--- src/rtl/bin2bcd_seq.sv ---
// Sequential shift-add-3 binary-to-BCD converter, one shift per clock.
// Result is registered and only updated when a conversion completes, so the displays never see partial values.
module bin2bcd_seq #(
  parameter int BIN_W  = 16,
  parameter int DIGITS = 5
) (
  input  logic                  iCLK,
  input  logic                  iRST,
  input  logic                  iSTART,
  input  logic [BIN_W-1:0]      iBIN,
  output logic                  oBUSY,
  output logic                  oDONE,
  output logic [4*DIGITS-1:0]   oBCD
);

  localparam int CW = $clog2(BIN_W + 1);
  localparam int SW = 4 * DIGITS;

  typedef enum logic [1:0] {
    IDLE  = 2'd0,
    SHIFT = 2'd1,
    DONE  = 2'd2
  } state_t;

  state_t           state;
  logic [BIN_W-1:0] bin_sr;
  logic [SW-1:0]    scratch;
  logic [CW-1:0]    count;

  logic [SW-1:0]       adj;
  logic [SW+BIN_W-1:0] shifted;

  // All nibbles are corrected in parallel from the current scratch value.
  always_comb begin
    adj = scratch;
    for (int i = 0; i < DIGITS; i++) begin
      if (scratch[4*i +: 4] >= 4'd5)
        adj[4*i +: 4] = scratch[4*i +: 4] + 4'd3;
    end
    shifted = {adj[SW-2:0], bin_sr, 1'b0};
  end

  always_ff @(posedge iCLK or posedge iRST) begin
    if (iRST) begin
      state   <= IDLE;
      bin_sr  <= '0;
      scratch <= '0;
      count   <= '0;
      oBUSY   <= 1'b0;
      oDONE   <= 1'b0;
      oBCD    <= '0;
    end else begin
      oDONE <= 1'b0;
      case (state)
        IDLE: begin
          if (iSTART) begin
            bin_sr  <= iBIN;
            scratch <= '0;
            count   <= CW'(BIN_W);
            oBUSY   <= 1'b1;
            state   <= SHIFT;
          end
        end
        SHIFT: begin
          scratch <= shifted[SW+BIN_W-1:BIN_W];
          bin_sr  <= shifted[BIN_W-1:0];
          count   <= count - CW'(1);
          if (count == CW'(1))
            state <= DONE;
        end
        DONE: begin
          // Publish the result and done pulse together as the converter drops back to idle.
          oBCD  <= scratch;
          oDONE <= 1'b1;
          oBUSY <= 1'b0;
          state <= IDLE;
        end
        default: begin
          oBUSY <= 1'b0;
          state <= IDLE;
        end
      endcase
    end
  end

endmodule

--- config.mk ---
export PLATFORM = asap7
export DESIGN_NAME = bin2bcd_seq
export DESIGN_NICKNAME = d
export VERILOG_FILES = /design/src/rtl/bin2bcd_seq.sv
export SDC_FILE = /design/constraint.sdc
export NUM_CORES = 1
export LEC_CHECK = 0
export ABC_CLOCK_PERIOD_IN_PS = 200
export BUFFER_PORTS_ARGS = -buffer_cell BUFx2_ASAP7_75t_R
export CAP_MARGIN = 10
export CORE_MARGIN = 0.75
export CORE_UTILIZATION = 35
export CORNER = BC
export DETAILED_ROUTE_END_ITERATION = 16
export GPL_TIMING_DRIVEN = 0
export SLEW_MARGIN = 20
export SYNTH_ARGS = -nofsm -noshare
export SYNTH_HDL_FRONTEND = slang
export SYNTH_SLANG_ARGS = --single-unit
--- constraint.sdc ---
# times in ps, capacitances in fF
create_clock -name iCLK -period 200 [get_ports iCLK]
set_clock_uncertainty 20 [all_clocks]
set_input_delay 40 -clock iCLK [delete_from_list [all_inputs] [get_ports iCLK]]
set_output_delay 40 -clock iCLK [all_outputs]
set_load 2 [all_outputs]
# --- Word-level counts from Yosys, hierarchy flattened ---
# Cells that the tools add are included.
op_classes:
  n_addsub: 6
  eq_ne: 5
  bitwise: 1
  muxes: 17
  n_reduce_logical: 5
  n_lt_le_gt_ge: 5
ops:
  columns: ["op", "n"]
  rows:
  - ["$pmux 20 s2", 1]
  - ["$pmux 16 s2", 1]
  - ["$ge 4x3->1 const B", 5]
  - ["$mux 20", 1]
  - ["$add 4x2->4 const B", 4]
  - ["$mux 16", 1]
  - ["$mux 4", 4]
  - ["$pmux 5 s2", 1]
  - ["$reduce_and 2->1", 3]
  - ["$eq 5x1->1 const B", 1]
  - ["$mux 5", 1]
  - ["$sub 5x1->5 const B", 1]
  - ["$mux 2", 2]
  - ["$ne 2x2->1 const B", 2]
  - ["$pmux 2 s2", 1]
  - ["$add 3x2->3 const B", 1]
  - ["$mux 3", 1]
  - ["$eq 2x1->1 const B", 1]
  - ["$eq 2x2->1 const B", 1]
  - ["$logic_not 2->1", 1]
  - ["$mux 1", 2]
  - ["$pmux 1 s2", 1]
  - ["$reduce_bool 2->1", 1]
  - ["$not 1->1", 1]
totals:
  register_bits: 65
  elab_cells: 46
  out_inout_bits: 22
  inputBits: 19

# --- Depth between registers and ports, before layout ---
# Gate-level depths: netlist of the first run.
logic_depth:
  word_depth: 3
  depth_mapped: 6
  ltp_nobuf: 4

# --- Least setup slack after synthesis of the first run ---
# No wires, ideal clock.
synth_path:
  kind: "register to register"
  startpoint: "register state[0]"
  endpoint: "register bin_sr[1]"
  arrival_ps: 139.2
  slack_ps: 25.6
  stages_incl_launch_ff: 6
  synth_period_minus_slack_ps: 174.4
  required_time_ps: 164.8
  path_cell_list: "DFFASRHQNx1 > BUFx3 > BUFx6f > OR3x1 > OA211x2 > AOI21x1"
synth_via:
  elab_chain_len: 3
synth_rtl:
  columns: ["item", "line_no", "source"]
  rows:
  - ["from (decl)", "25", "state_t state;"]
  - ["from (signal assigned)", "45", "state <= IDLE;"]
  - ["from (signal assigned)", "61", "state <= SHIFT;"]
  - ["from (signal assigned)", "69", "state <= DONE;"]
  - ["$eq 2x1->1 or $logic_not 2->1 (tied branches)", "54", "case (state)"]
  - ["$reduce_bool 2->1 (no source line) or $ne 2x2->1 (tied branches)", null, null]
  - ["$reduce_and 2->1 (no source line)", null, null]
  - ["to (signal assigned)", "57", "bin_sr <= iBIN;"]
  - ["to (signal assigned)", "66", "bin_sr <= shifted[BIN_W-1:0];"]
  - ["to (decl)", "26", "logic [BIN_W-1:0] bin_sr;"]
# Parallel ways exist; a longest one is shown, timed or not.
# A chain may end at the register's enable or synchronous reset.

# --- Final worst setup path of the first run ---
layout_path:
  startpoint: "register state[0]"
  endpoint: "register scratch[19]"
layout_via:
  elab_chain_len: 3
layout_rtl:
  columns: ["item", "line_no", "source"]
  rows:
  - ["$eq 2x1->1 or $logic_not 2->1 (tied branches)", "54", null]
  - ["$reduce_bool 2->1 (no source line) or $ne 2x2->1 (tied branches)", null, null]
  - ["$reduce_and 2->1 (no source line)", null, null]
  - ["to (signal assigned)", "65", "scratch <= shifted[SW+BIN_W-1:BIN_W];"]
  - ["to (decl)", "27", "logic [SW-1:0] scratch;"]
# Parallel ways exist; a longest one is shown, timed or not.

==> results_dict.tcl, run 1 <==
set metrics [dict create \
    reg2reg_depth 5 \
    synth-seq-area-share 0.502 \
    hp-start "iBIN[15]" \
    critPathBufInv 2 \
    avgSynthCellArea_sq_um 0.146 \
    grt_use_total 0.0667 \
    postLayoutCoreUtil 0.445 \
    min_path_cells 4 \
    coreArea_sq_um 137 \
    cp_top_family "flip-flops" \
    drc 0 \
    p_leak_nw 29.7 \
    fin_crit_ps 191 \
    die_h_um 13.3 \
    power_density_mw_per_mm2 47400 \
    dp_hpwl_um 636 \
    start_kind "flip-flop" \
    start_util 0.358 \
    wl_m4_um 60 \
    path_max_fanout 10 \
    instances_no_fill 560 \
    clock_latency_ps 46 \
    wl_m3_um 459 \
    worst_pin_slew_ps 81.1 \
    cts_buffers 9 \
    design_area_sq_um 61.0 \
    hold_end "bin_sr[15]" \
    place.gp.congestion 0.527 \
    ir_worst_vdd_mv 9.78 \
    hp-class "in -> reg" \
    drv_cap 0 \
    r2r-end "scratch[19]" \
    cp_slowest_cell "DFFASRHQNx1" \
    worst_path_largest_cell_delay_ps 49 \
    ys_top_cells_by_area "DFFASRHQNx1 (50%), OA21x2 (6.2%), NAND2x1 (4.8%)" \
    diodes 0 \
    area_delta_synth_final_pct 24.3 \
    fin_total_pwr_mw 2.89 \
    fin_hold_ws_ps 1.94 \
    io_pins 41 \
    crit_top_cell "OAI21x1" \
    place_area_sq_um 58.0 \
    grt_pass1_vias 3331 \
    synth_top_area_share 0.502 \
    drt.antenna.violating_nets 0 \
    dr.pass1.iters 4 \
    cts-root-buf "BUFx4" \
    synth-seq-cells 65 \
    slew_headroom 0.747 \
    die_area_sq_um 178 \
    place_ws_ps 13.4 \
    arrival_ps 201 \
    finalMaxSlewViolations 0 \
    gr-total-overflow 0 \
    m2Wirelength_um 358 \
    cp_cell_sequence "INVx3 -> OAI21x1 -> BUFx3 -> NOR2x1 -> OAI21x1" \
    avgRoutedWirePerCell_um 1.61 \
    r2r_start "state[0]" \
    synth_top_cell_by_area "DFFASRHQNx1" \
    worstSetupEndpointType "flip-flop" \
    min_period_over_period 0.953 \
    cts_resized 0 \
    grt_max_degree 26 \
    rsz0062_at_grt "false" \
    nNetsFinal 488 \
    drive_above_1_share 0.346 \
    grt_pass1_wl_um 1530 \
    vias_per_cell 6.13 \
    wirelength_um 899 \
    htreeDepth 3 \
    setup_viol 0 \
    path_class "reg -> reg" \
    setup_tns_ps 0 \
    drtIter0Drc 44 \
    port_buffers 40 \
    yosysUniqueCellTypes 25 \
    cts_tree "built" \
    clk_pin_slew_worst_paths_ps 15 \
    timing.fmax_mhz 5250 \
    hold_violations 0 \
    yosys_warnings 1 \
    finalWorstSetupSlack_ps 9.36 \
    vias 3430 \
    fp-row-count 43 \
    reg2reg_slack_ps 9 \
    place_inst 528 \
    required_ps 211 \
    cts_setup_buffers 0 \
    clkSinkCount 65 \
    die_width_um 13.3 \
    cts_buffer_depth 2 \
    netlist_area_sq_um 49.1 \
    syn_inst 336 \
    outcome "finished, final reports clean" \
]
==> worst register-to-register path, delay by kind of cell (launching register included) <==
| family | cells | stage delay (ps) |
|---|---|---|
| simple gates | 1 | 15 |
| compound gates | 2 | 44 |
| buf+inv | 2 | 48 |
| flops | 1 | 49 |
==> power by group <==
part / switching, mW / internal, mW
Clock: 0.170 / 0.223
Sequential: 0.147 / 0.796
Combinational: 0.770 / 0.784
==> kinds of logic (layout without fill, tap and decap cells) <==
family	after synthesis	in the layout	synth area share
buf+inv	83	157	0.101
xor+xnor	4	4	0.0131
flops	65	65	0.502
other cells	1	65	0.000891
compound gates	112	112	0.252
simple gates	71	71	0.130
==> sequential cells by signal, summed over array words and instances (netlist names) <==
register and flops:
scratch 20, count 5, oBCD 20, bin_sr 16, state 2, oDONE 1, oBUSY 1
==> layout make-up <==
cell class / instances / area, sq um
Clock inverter: 1 / 0.0729
Tap cell: 86 / 2.51
Sequential cell: 65 / 24.6
Multi-Input combinational cell: 187 / 19.4
Buffer: 29 / 2.52
Fill cell: 741 / 76.3
Clock buffer: 15 / 1.82
Timing Repair Buffer: 58 / 4.72
Tie cell: 65 / 2.84
Inverter: 54 / 2.46
==> layout by cell type, fill, tap and decap left out <==
master and count:
AOI21x1 17, AND2x2 3, OAI22x1 11, AO21x1 19, INVx2 1, BUFx3 5, BUFx4 9, AND2x4 1
BUFx8 3, OR3x1 24, AND5x1 1, INVx3 2, BUFx4f 1, AND4x1 7, DFFASRHQNx1 65, AO32x1 6
BUFx2 77, OAI21x1 9, OA21x2 30, INVx1 51, OA211x2 20, BUFx16f 2, BUFx6f 4, XNOR2x2 4
BUFx12 1, NOR2x1 6, INVx5 1, NAND2x1 27, AND3x1 2, TIEHIx1 65
==> cell usage after synthesis (all sizes together) <==
cell type / count
DFFASRHQN: 65
INV: 54
OA21: 30
BUF: 29
NAND2: 27
OR3: 24
OA211: 20
AO21: 19
AOI21: 17
OAI22: 11
OAI21: 9
AND4: 7
AO32: 6
NOR2: 6
AND2: 4
XNOR2: 4
AND3: 2
AND5: 1
TIEHI: 1
==> layer usage <==
layer / vias up / global-route usage / share of wire
M4: 31 / 0.0178 / 0.067
M1: 1326 / - / -
M3: 150 / 0.140 / 0.51
M2: 1923 / 0.145 / 0.40
M6: 0 / 0 / 0
M7: - / 0 / 0
M5: 0 / 0.0229 / 0.023
==> worst max path at each step <==
| stage | endpoint | startpoint | depth (start not counted) |
|---|---|---|---|
| after floorplan | bin_sr[0] | iRST | 1 |
| after global placement | oBCD[10] | iRST | 2 |
| after detailed placement | scratch[7] | state[0] | 5 |
| after CTS | scratch[19] | state[0] | 5 |
| after global routing | scratch[19] | state[0] | 5 |
| final | scratch[19] | state[0] | 5 |
==> what timing repair did <==
item	4_1_cts	5_1_grt
hold buffers	15	1
setup endpoints to repair	0	0
endpoints found under the hold margin	31	1
Note: power is estimated with default switching activity, not from simulation.
==> run 2: changes to the inputs <==
Settings changed: PLACE_DENSITY from default to 0.61.
==> run 2 against run 1 <==
Effect of this change: count of clock-buffer cells in the layout fell by 2; highest routed layer unchanged; sequential power hardly changed; largest power group unchanged; cell area down 0.69%; register-to-register slack hardly changed.
==> results_dict.tcl, run 2 (same netlist as run 1, synthesis figures left out) <==
set metrics [dict create \
    grt_pass1_vias 3298 \
    start_util 0.358 \
    gr-total-overflow 0 \
    rsz0062_at_grt "false" \
    seq_power_share 0.333 \
    drt.antenna.violating_nets 0 \
    timing.fmax_mhz 5260 \
    cts_setup_buffers 0 \
    grt_pass1_wl_um 1530 \
    r2r_start "state[0]" \
    place.gp.congestion 0.509 \
    setup_tns_ps 0 \
    worstSetupStartpoint "state[0]" \
    drive_above_1_share 0.342 \
    slew_headroom 0.783 \
    start_kind "flip-flop" \
    finalMaxSlewViolations 0 \
    vias_per_cell 6.20 \
    p_leak_nw 29.3 \
    place_inst 528 \
    layout_common_cells "BUFx2 (77), DFFASRHQNx1 (65), TIEHIx1 (65)" \
    avgRoutedWirePerCell_um 1.62 \
    worstSetupEndpointType "flip-flop" \
    coreArea_sq_um 137 \
    io_pins 41 \
    clk_pin_slew_worst_paths_ps 14 \
    drc 0 \
    fin_total_pwr_mw 2.84 \
    drtIter0Drc 61 \
    path_class "reg -> reg" \
    min_period_over_period 0.950 \
    crit_top_cell "OAI21x1" \
    required_ps 211 \
    die_area_sq_um 178 \
    internal_power_mw 1.76 \
    path_max_fanout 10 \
    die_h_um 13.3 \
    die_width_um 13.3 \
    cp_cell_sequence "INVx3 -> OAI21x1 -> BUFx3 -> NOR2x1 -> OAI21x1" \
    switchingPower_mw 1.08 \
    fin_hold_ws_ps 1.47 \
    postLayoutCoreUtil 0.441 \
    htreeDepth 3 \
    grt_use_total 0.0672 \
    cts_buffer_depth 2 \
    dr.pass1.iters 2 \
    worst_path_largest_cell_delay_ps 49 \
    hp-start "iBIN[12]" \
    layout_commonest_cell "BUFx2" \
    clock_latency_ps 46 \
    dp_hpwl_um 623 \
    grt_max_degree 35 \
    fp-row-count 43 \
    cts-root-buf "BUFx4" \
    outcome "finished, final reports clean" \
    diodes 0 \
    drv_cap 0 \
    port_buffers 40 \
    nNetsFinal 488 \
    cts_buffers 9 \
    power.share.clock 0.119 \
    vias 3453 \
    fin_crit_ps 190 \
    area_delta_synth_final_pct 23.5 \
    clkSinkCount 65 \
    arrival_ps 201 \
    p_comb_frac 0.548 \
    fill_cells 723 \
    swShare 0.381 \
    hold_violations 0 \
    worst_pin_slew_ps 69.6 \
    largestRegisters "oBCD: 20 flops, scratch: 20 flops, bin_sr: 16 flops" \
    instances_no_fill 557 \
    ir_worst_vdd_mv 8.13 \
    cp_slowest_cell "DFFASRHQNx1" \
    power_density_mw_per_mm2 46800 \
    cts_tree "built" \
    hp-class "in -> reg" \
    wirelength_um 905 \
    setup_viol 0 \
]
## run 2: cell type report
class                   instances  area [sq um]  area share
clock buffers                  13          1.47      0.0243
flip-flops and latches         65          24.6       0.407
tie cells                      65          2.84      0.0469
multi-input cells             187          19.4       0.321
repair buffers                 58          4.72      0.0779
well taps                      86          2.51      0.0414
plain buffers                  29          2.52      0.0416
inverters                      54          2.46      0.0407
## run 2: what timing repair did
| item | CTS | global route |
|---|---|---|
| gates resized for setup | 0 | 0 |
| hold buffers | 15 | 1 |
| hold endpoints to repair | 46 | 1 |
## run 2: worst paths after layout
path | end | slack [ps] | depth (start not counted)
setup / recovery | scratch[19] | 10 | 5
hold / removal | bin_sr[12] | 1 | 4
setup reg to reg | scratch[19] | 10 | 5
hold reg to reg | scratch[0] | 19 | 1
max in group asynchronous | count[2] | 106 | 6
min in group asynchronous | oBCD[3] | 12 | 5
## run 2: worst max-delay path, delay by kind of cell (launching register included)
kind / cells / cell delay, ps
DFF: 1 / 49
buffers and inverters: 2 / 47
AOI/OAI and AO/OA: 2 / 43
and+or+nand+nor: 1 / 14
## run 2: through the flow
stage          area [sq um]  setup slack (ps)
2_1_floorplan          51.9              24.6
3_3_place_gp           57.3             -23.9
3_5_place_dp           58.0              12.6
4_1_cts                60.5              10.0
5_1_grt                60.6              2.98
6_report               60.6              10.0
## run 2: routing by layer
layer,wire [um],vias to the layer above,GRT usage,part of all wire
M1,-,1323,-,-
M2,368,1953,0.147,0.41
M3,452,146,0.138,0.50
M4,58,31,0.0193,0.064
M5,24,0,0.0243,0.027
M6,0,0,0,0
M7,0,-,0,0
## run 2: power groups by stage
stage	logic [mW]	clock network, mW	registers (mW)
finish	1.56	0.338	0.943
global route	1.63	0.356	0.956
CTS	1.56	0.342	0.944
detailed placement	1.55	0	0.956
global placement	1.53	0	0.956
floorplan	1.34	0	0.942
==> run 3: changes to the inputs <==
Settings changed: ABC_AREA from default to 1.
==> run 3 against run 2 <==
Effect of this change: largest power group unchanged; critical endpoint is now oBCD[14]; hold slack better by 0.90 ps; highest routed layer unchanged; sequential share of layout area down 2.3 points; fmax down 1.9%; critical path type unchanged.
==> results_dict.tcl, run 3 <==
set metrics [dict create \
    power.share.clock 0.140 \
    final-seq-area_sq_um 24.6 \
    fill_cells 746 \
    setup_tns_ps 0 \
    synth-seq-area-share 0.481 \
    switchingPower_mw 1.19 \
    synth_top_cell_by_area "DFFASRHQNx1" \
    grt_max_degree 31 \
    setup_viol 0 \
    worstSetupEndpointType "flip-flop" \
    internal_power_mw 1.64 \
    min_period_over_period 0.968 \
    hold_violations 0 \
    multi_input_area_sq_um 22.2 \
    path_class "reg -> reg" \
    synth_top_area_share 0.481 \
    diodes 0 \
    layout_commonest_cell "NAND2x1" \
    power_density_mw_per_mm2 44200 \
    required_ps 213 \
    yosysMostFrequentCell "NAND2x1" \
    dp_hpwl_um 629 \
    timing.fmax_mhz 5160 \
    largestRegisters "oBCD: 20 flops, scratch: 20 flops, bin_sr: 16 flops" \
    reg2reg_slack_ps 6 \
    p_comb_frac 0.534 \
    fin_crit_ps 194 \
    port_buffers 40 \
    worst_path_largest_cell_delay_ps 50 \
    drt.antenna.violating_nets 0 \
    synth-async-reset-ratio 1.00 \
    avgRoutedWirePerCell_um 1.45 \
    synthTopCellsByCount "NAND2x1 (87), INVx1 (67), DFFASRHQNx1 (65)" \
    clkSinkCount 65 \
    dr.pass1.iters 2 \
    cts_buffers 9 \
    vias_per_cell 5.60 \
    avgSynthCellArea_sq_um 0.135 \
    wirelength_um 895 \
    outcome "finished, final reports clean" \
    start_util 0.358 \
    place.gp.congestion 0.508 \
    drc 0 \
    htreeDepth 3 \
    netlist_area_sq_um 51.2 \
    area_delta_synth_final_pct 25.4 \
    io_pins 41 \
    place_inst 573 \
    fin_hold_ws_ps 2.37 \
    r2r_start "state[1]" \
    p_leak_nw 31.0 \
    worst_pin_slew_ps 46.3 \
    nNetsFinal 542 \
    synth-seq-cells 65 \
    gr-total-overflow 0 \
    finalWorstSetupSlack_ps 6.37 \
    coreArea_sq_um 143 \
    synth_flop_cell "DFFASRHQNx1" \
    yosys_warnings 1 \
    die_h_um 13.6 \
    place_ws_ps -20.0 \
    arrival_ps 206 \
    rsz0062_at_grt "false" \
    ys_top_cells_by_area "DFFASRHQNx1 (48%), NAND2x1 (15%), AO21x1 (7.9%)" \
    cts_buffer_depth 2 \
    ir_worst_vdd_mv 9.08 \
    drv_cap 0 \
    clk_pin_slew_worst_paths_ps 17 \
    die_area_sq_um 185 \
    grt_use_total 0.0659 \
    fin_total_pwr_mw 2.84 \
    finalMaxSlewViolations 0 \
    fp-row-count 44 \
    instances_no_fill 616 \
    drive_above_1_share 0.231 \
    swShare 0.421 \
    layout_common_cells "NAND2x1 (86), BUFx2 (71), INVx1 (66)" \
    seq_power_share 0.326 \
    die_width_um 13.6 \
    cp_cell_sequence "BUFx3 -> BUFx3 -> NOR2x1 -> BUFx2 -> NOR2x1 -> AO21x1" \
    path_max_fanout 10 \
    grt_pass1_wl_um 1530 \
    syn_inst 379 \
    clock_latency_ps 46 \
    yosysUniqueCellTypes 23 \
    slew_headroom 0.855 \
    worstSetupStartpoint "state[1]" \
    cp_slowest_cell "DFFASRHQNx1" \
    cts_tree "built" \
    vias 3448 \
    hp-class "in -> async" \
    start_kind "flip-flop" \
    drtIter0Drc 69 \
    grt_pass1_vias 3351 \
    cts-root-buf "BUFx4" \
]
## run 3: cell count changes after synthesis, sizes merged, moves of 5 or more
cell,previous run,this run
AOI21,17,11
OA211,20,2
OR3,24,0
OA21,30,0
AO32,6,0
BUF,29,14
INV,54,69
OAI21,9,24
NAND2,27,87
OAI22,11,6
AND4,7,0
NOR2,6,26
AO21,19,46
## run 3: what timing repair did
action / 4_1_cts / 5_1_grt
endpoints found under the setup margin: 42 / 20
setup buffers: 3 / 4
hold buffers: 20 / 0
gates resized for setup: 4 / 0
pin swaps: 0 / 1
endpoints found under the hold margin: 27 / 0
## run 3: area by class of cell
type | instances | area share
Multi-Input combinational cell | 230 | 0.346
Inverter | 69 | 0.0479
Timing Repair Buffer | 69 | 0.0876
Tie cell | 65 | 0.0442
Buffer | 14 | 0.0211
Tap cell | 88 | 0.0399
Clock buffer | 15 | 0.0284
Clock inverter | 1 | 0.00113
Sequential cell | 65 | 0.383
## run 3: per-layer routing
metal  track usage  vias to the layer above  routed length, um
M7               0                        -                  0
M6               0                        0                  0
M5          0.0238                        0                 24
M4          0.0172                       24                 64
M3           0.127                      136                423
M2           0.154                     1898                383
M1               -                     1390                  -
## run 3: power by group through the flow
stage               logic [mW]  clock network, mW  registers, mW
CTS                       1.51              0.403          0.929
global route              1.60              0.417          0.940
floorplan                 1.29                  0          0.926
detailed placement        1.48                  0          0.940
finish                    1.51              0.397          0.926
global placement          1.46                  0          0.940
## run 3: metrics by stage
stage	cell area [sq um]	util
floorplan	54.0	-
global placement	59.5	0.416
detailed placement	60.2	0.421
CTS	63.9	0.447
global route	64.3	0.449
finish	64.3	0.449
## run 3: worst max-delay path: cells and delay by family (launching register included)
family,cells,cell delay [ps]
DFF,1,50
AOI/OAI and AO/OA,1,13
and+or+nand+nor,2,27
buffers and inverters,3,65
## run 3: worst paths after layout
check | to | depth (start not counted)
hold reg to reg | scratch[15] | 1
max in group asynchronous | oDONE | 6
hold / removal | bin_sr[10] | 4
setup reg to reg | oBCD[14] | 6
setup / recovery | oBCD[14] | 6
min in group iCLK | bin_sr[11] | 5
## run 3: cells by family after synthesis
logic type,share of synthesized area
flops,0.481
other cells,0.000854
buf+inv,0.0851
simple gates,0.230
compound gates,0.188
xor+xnor,0.0157
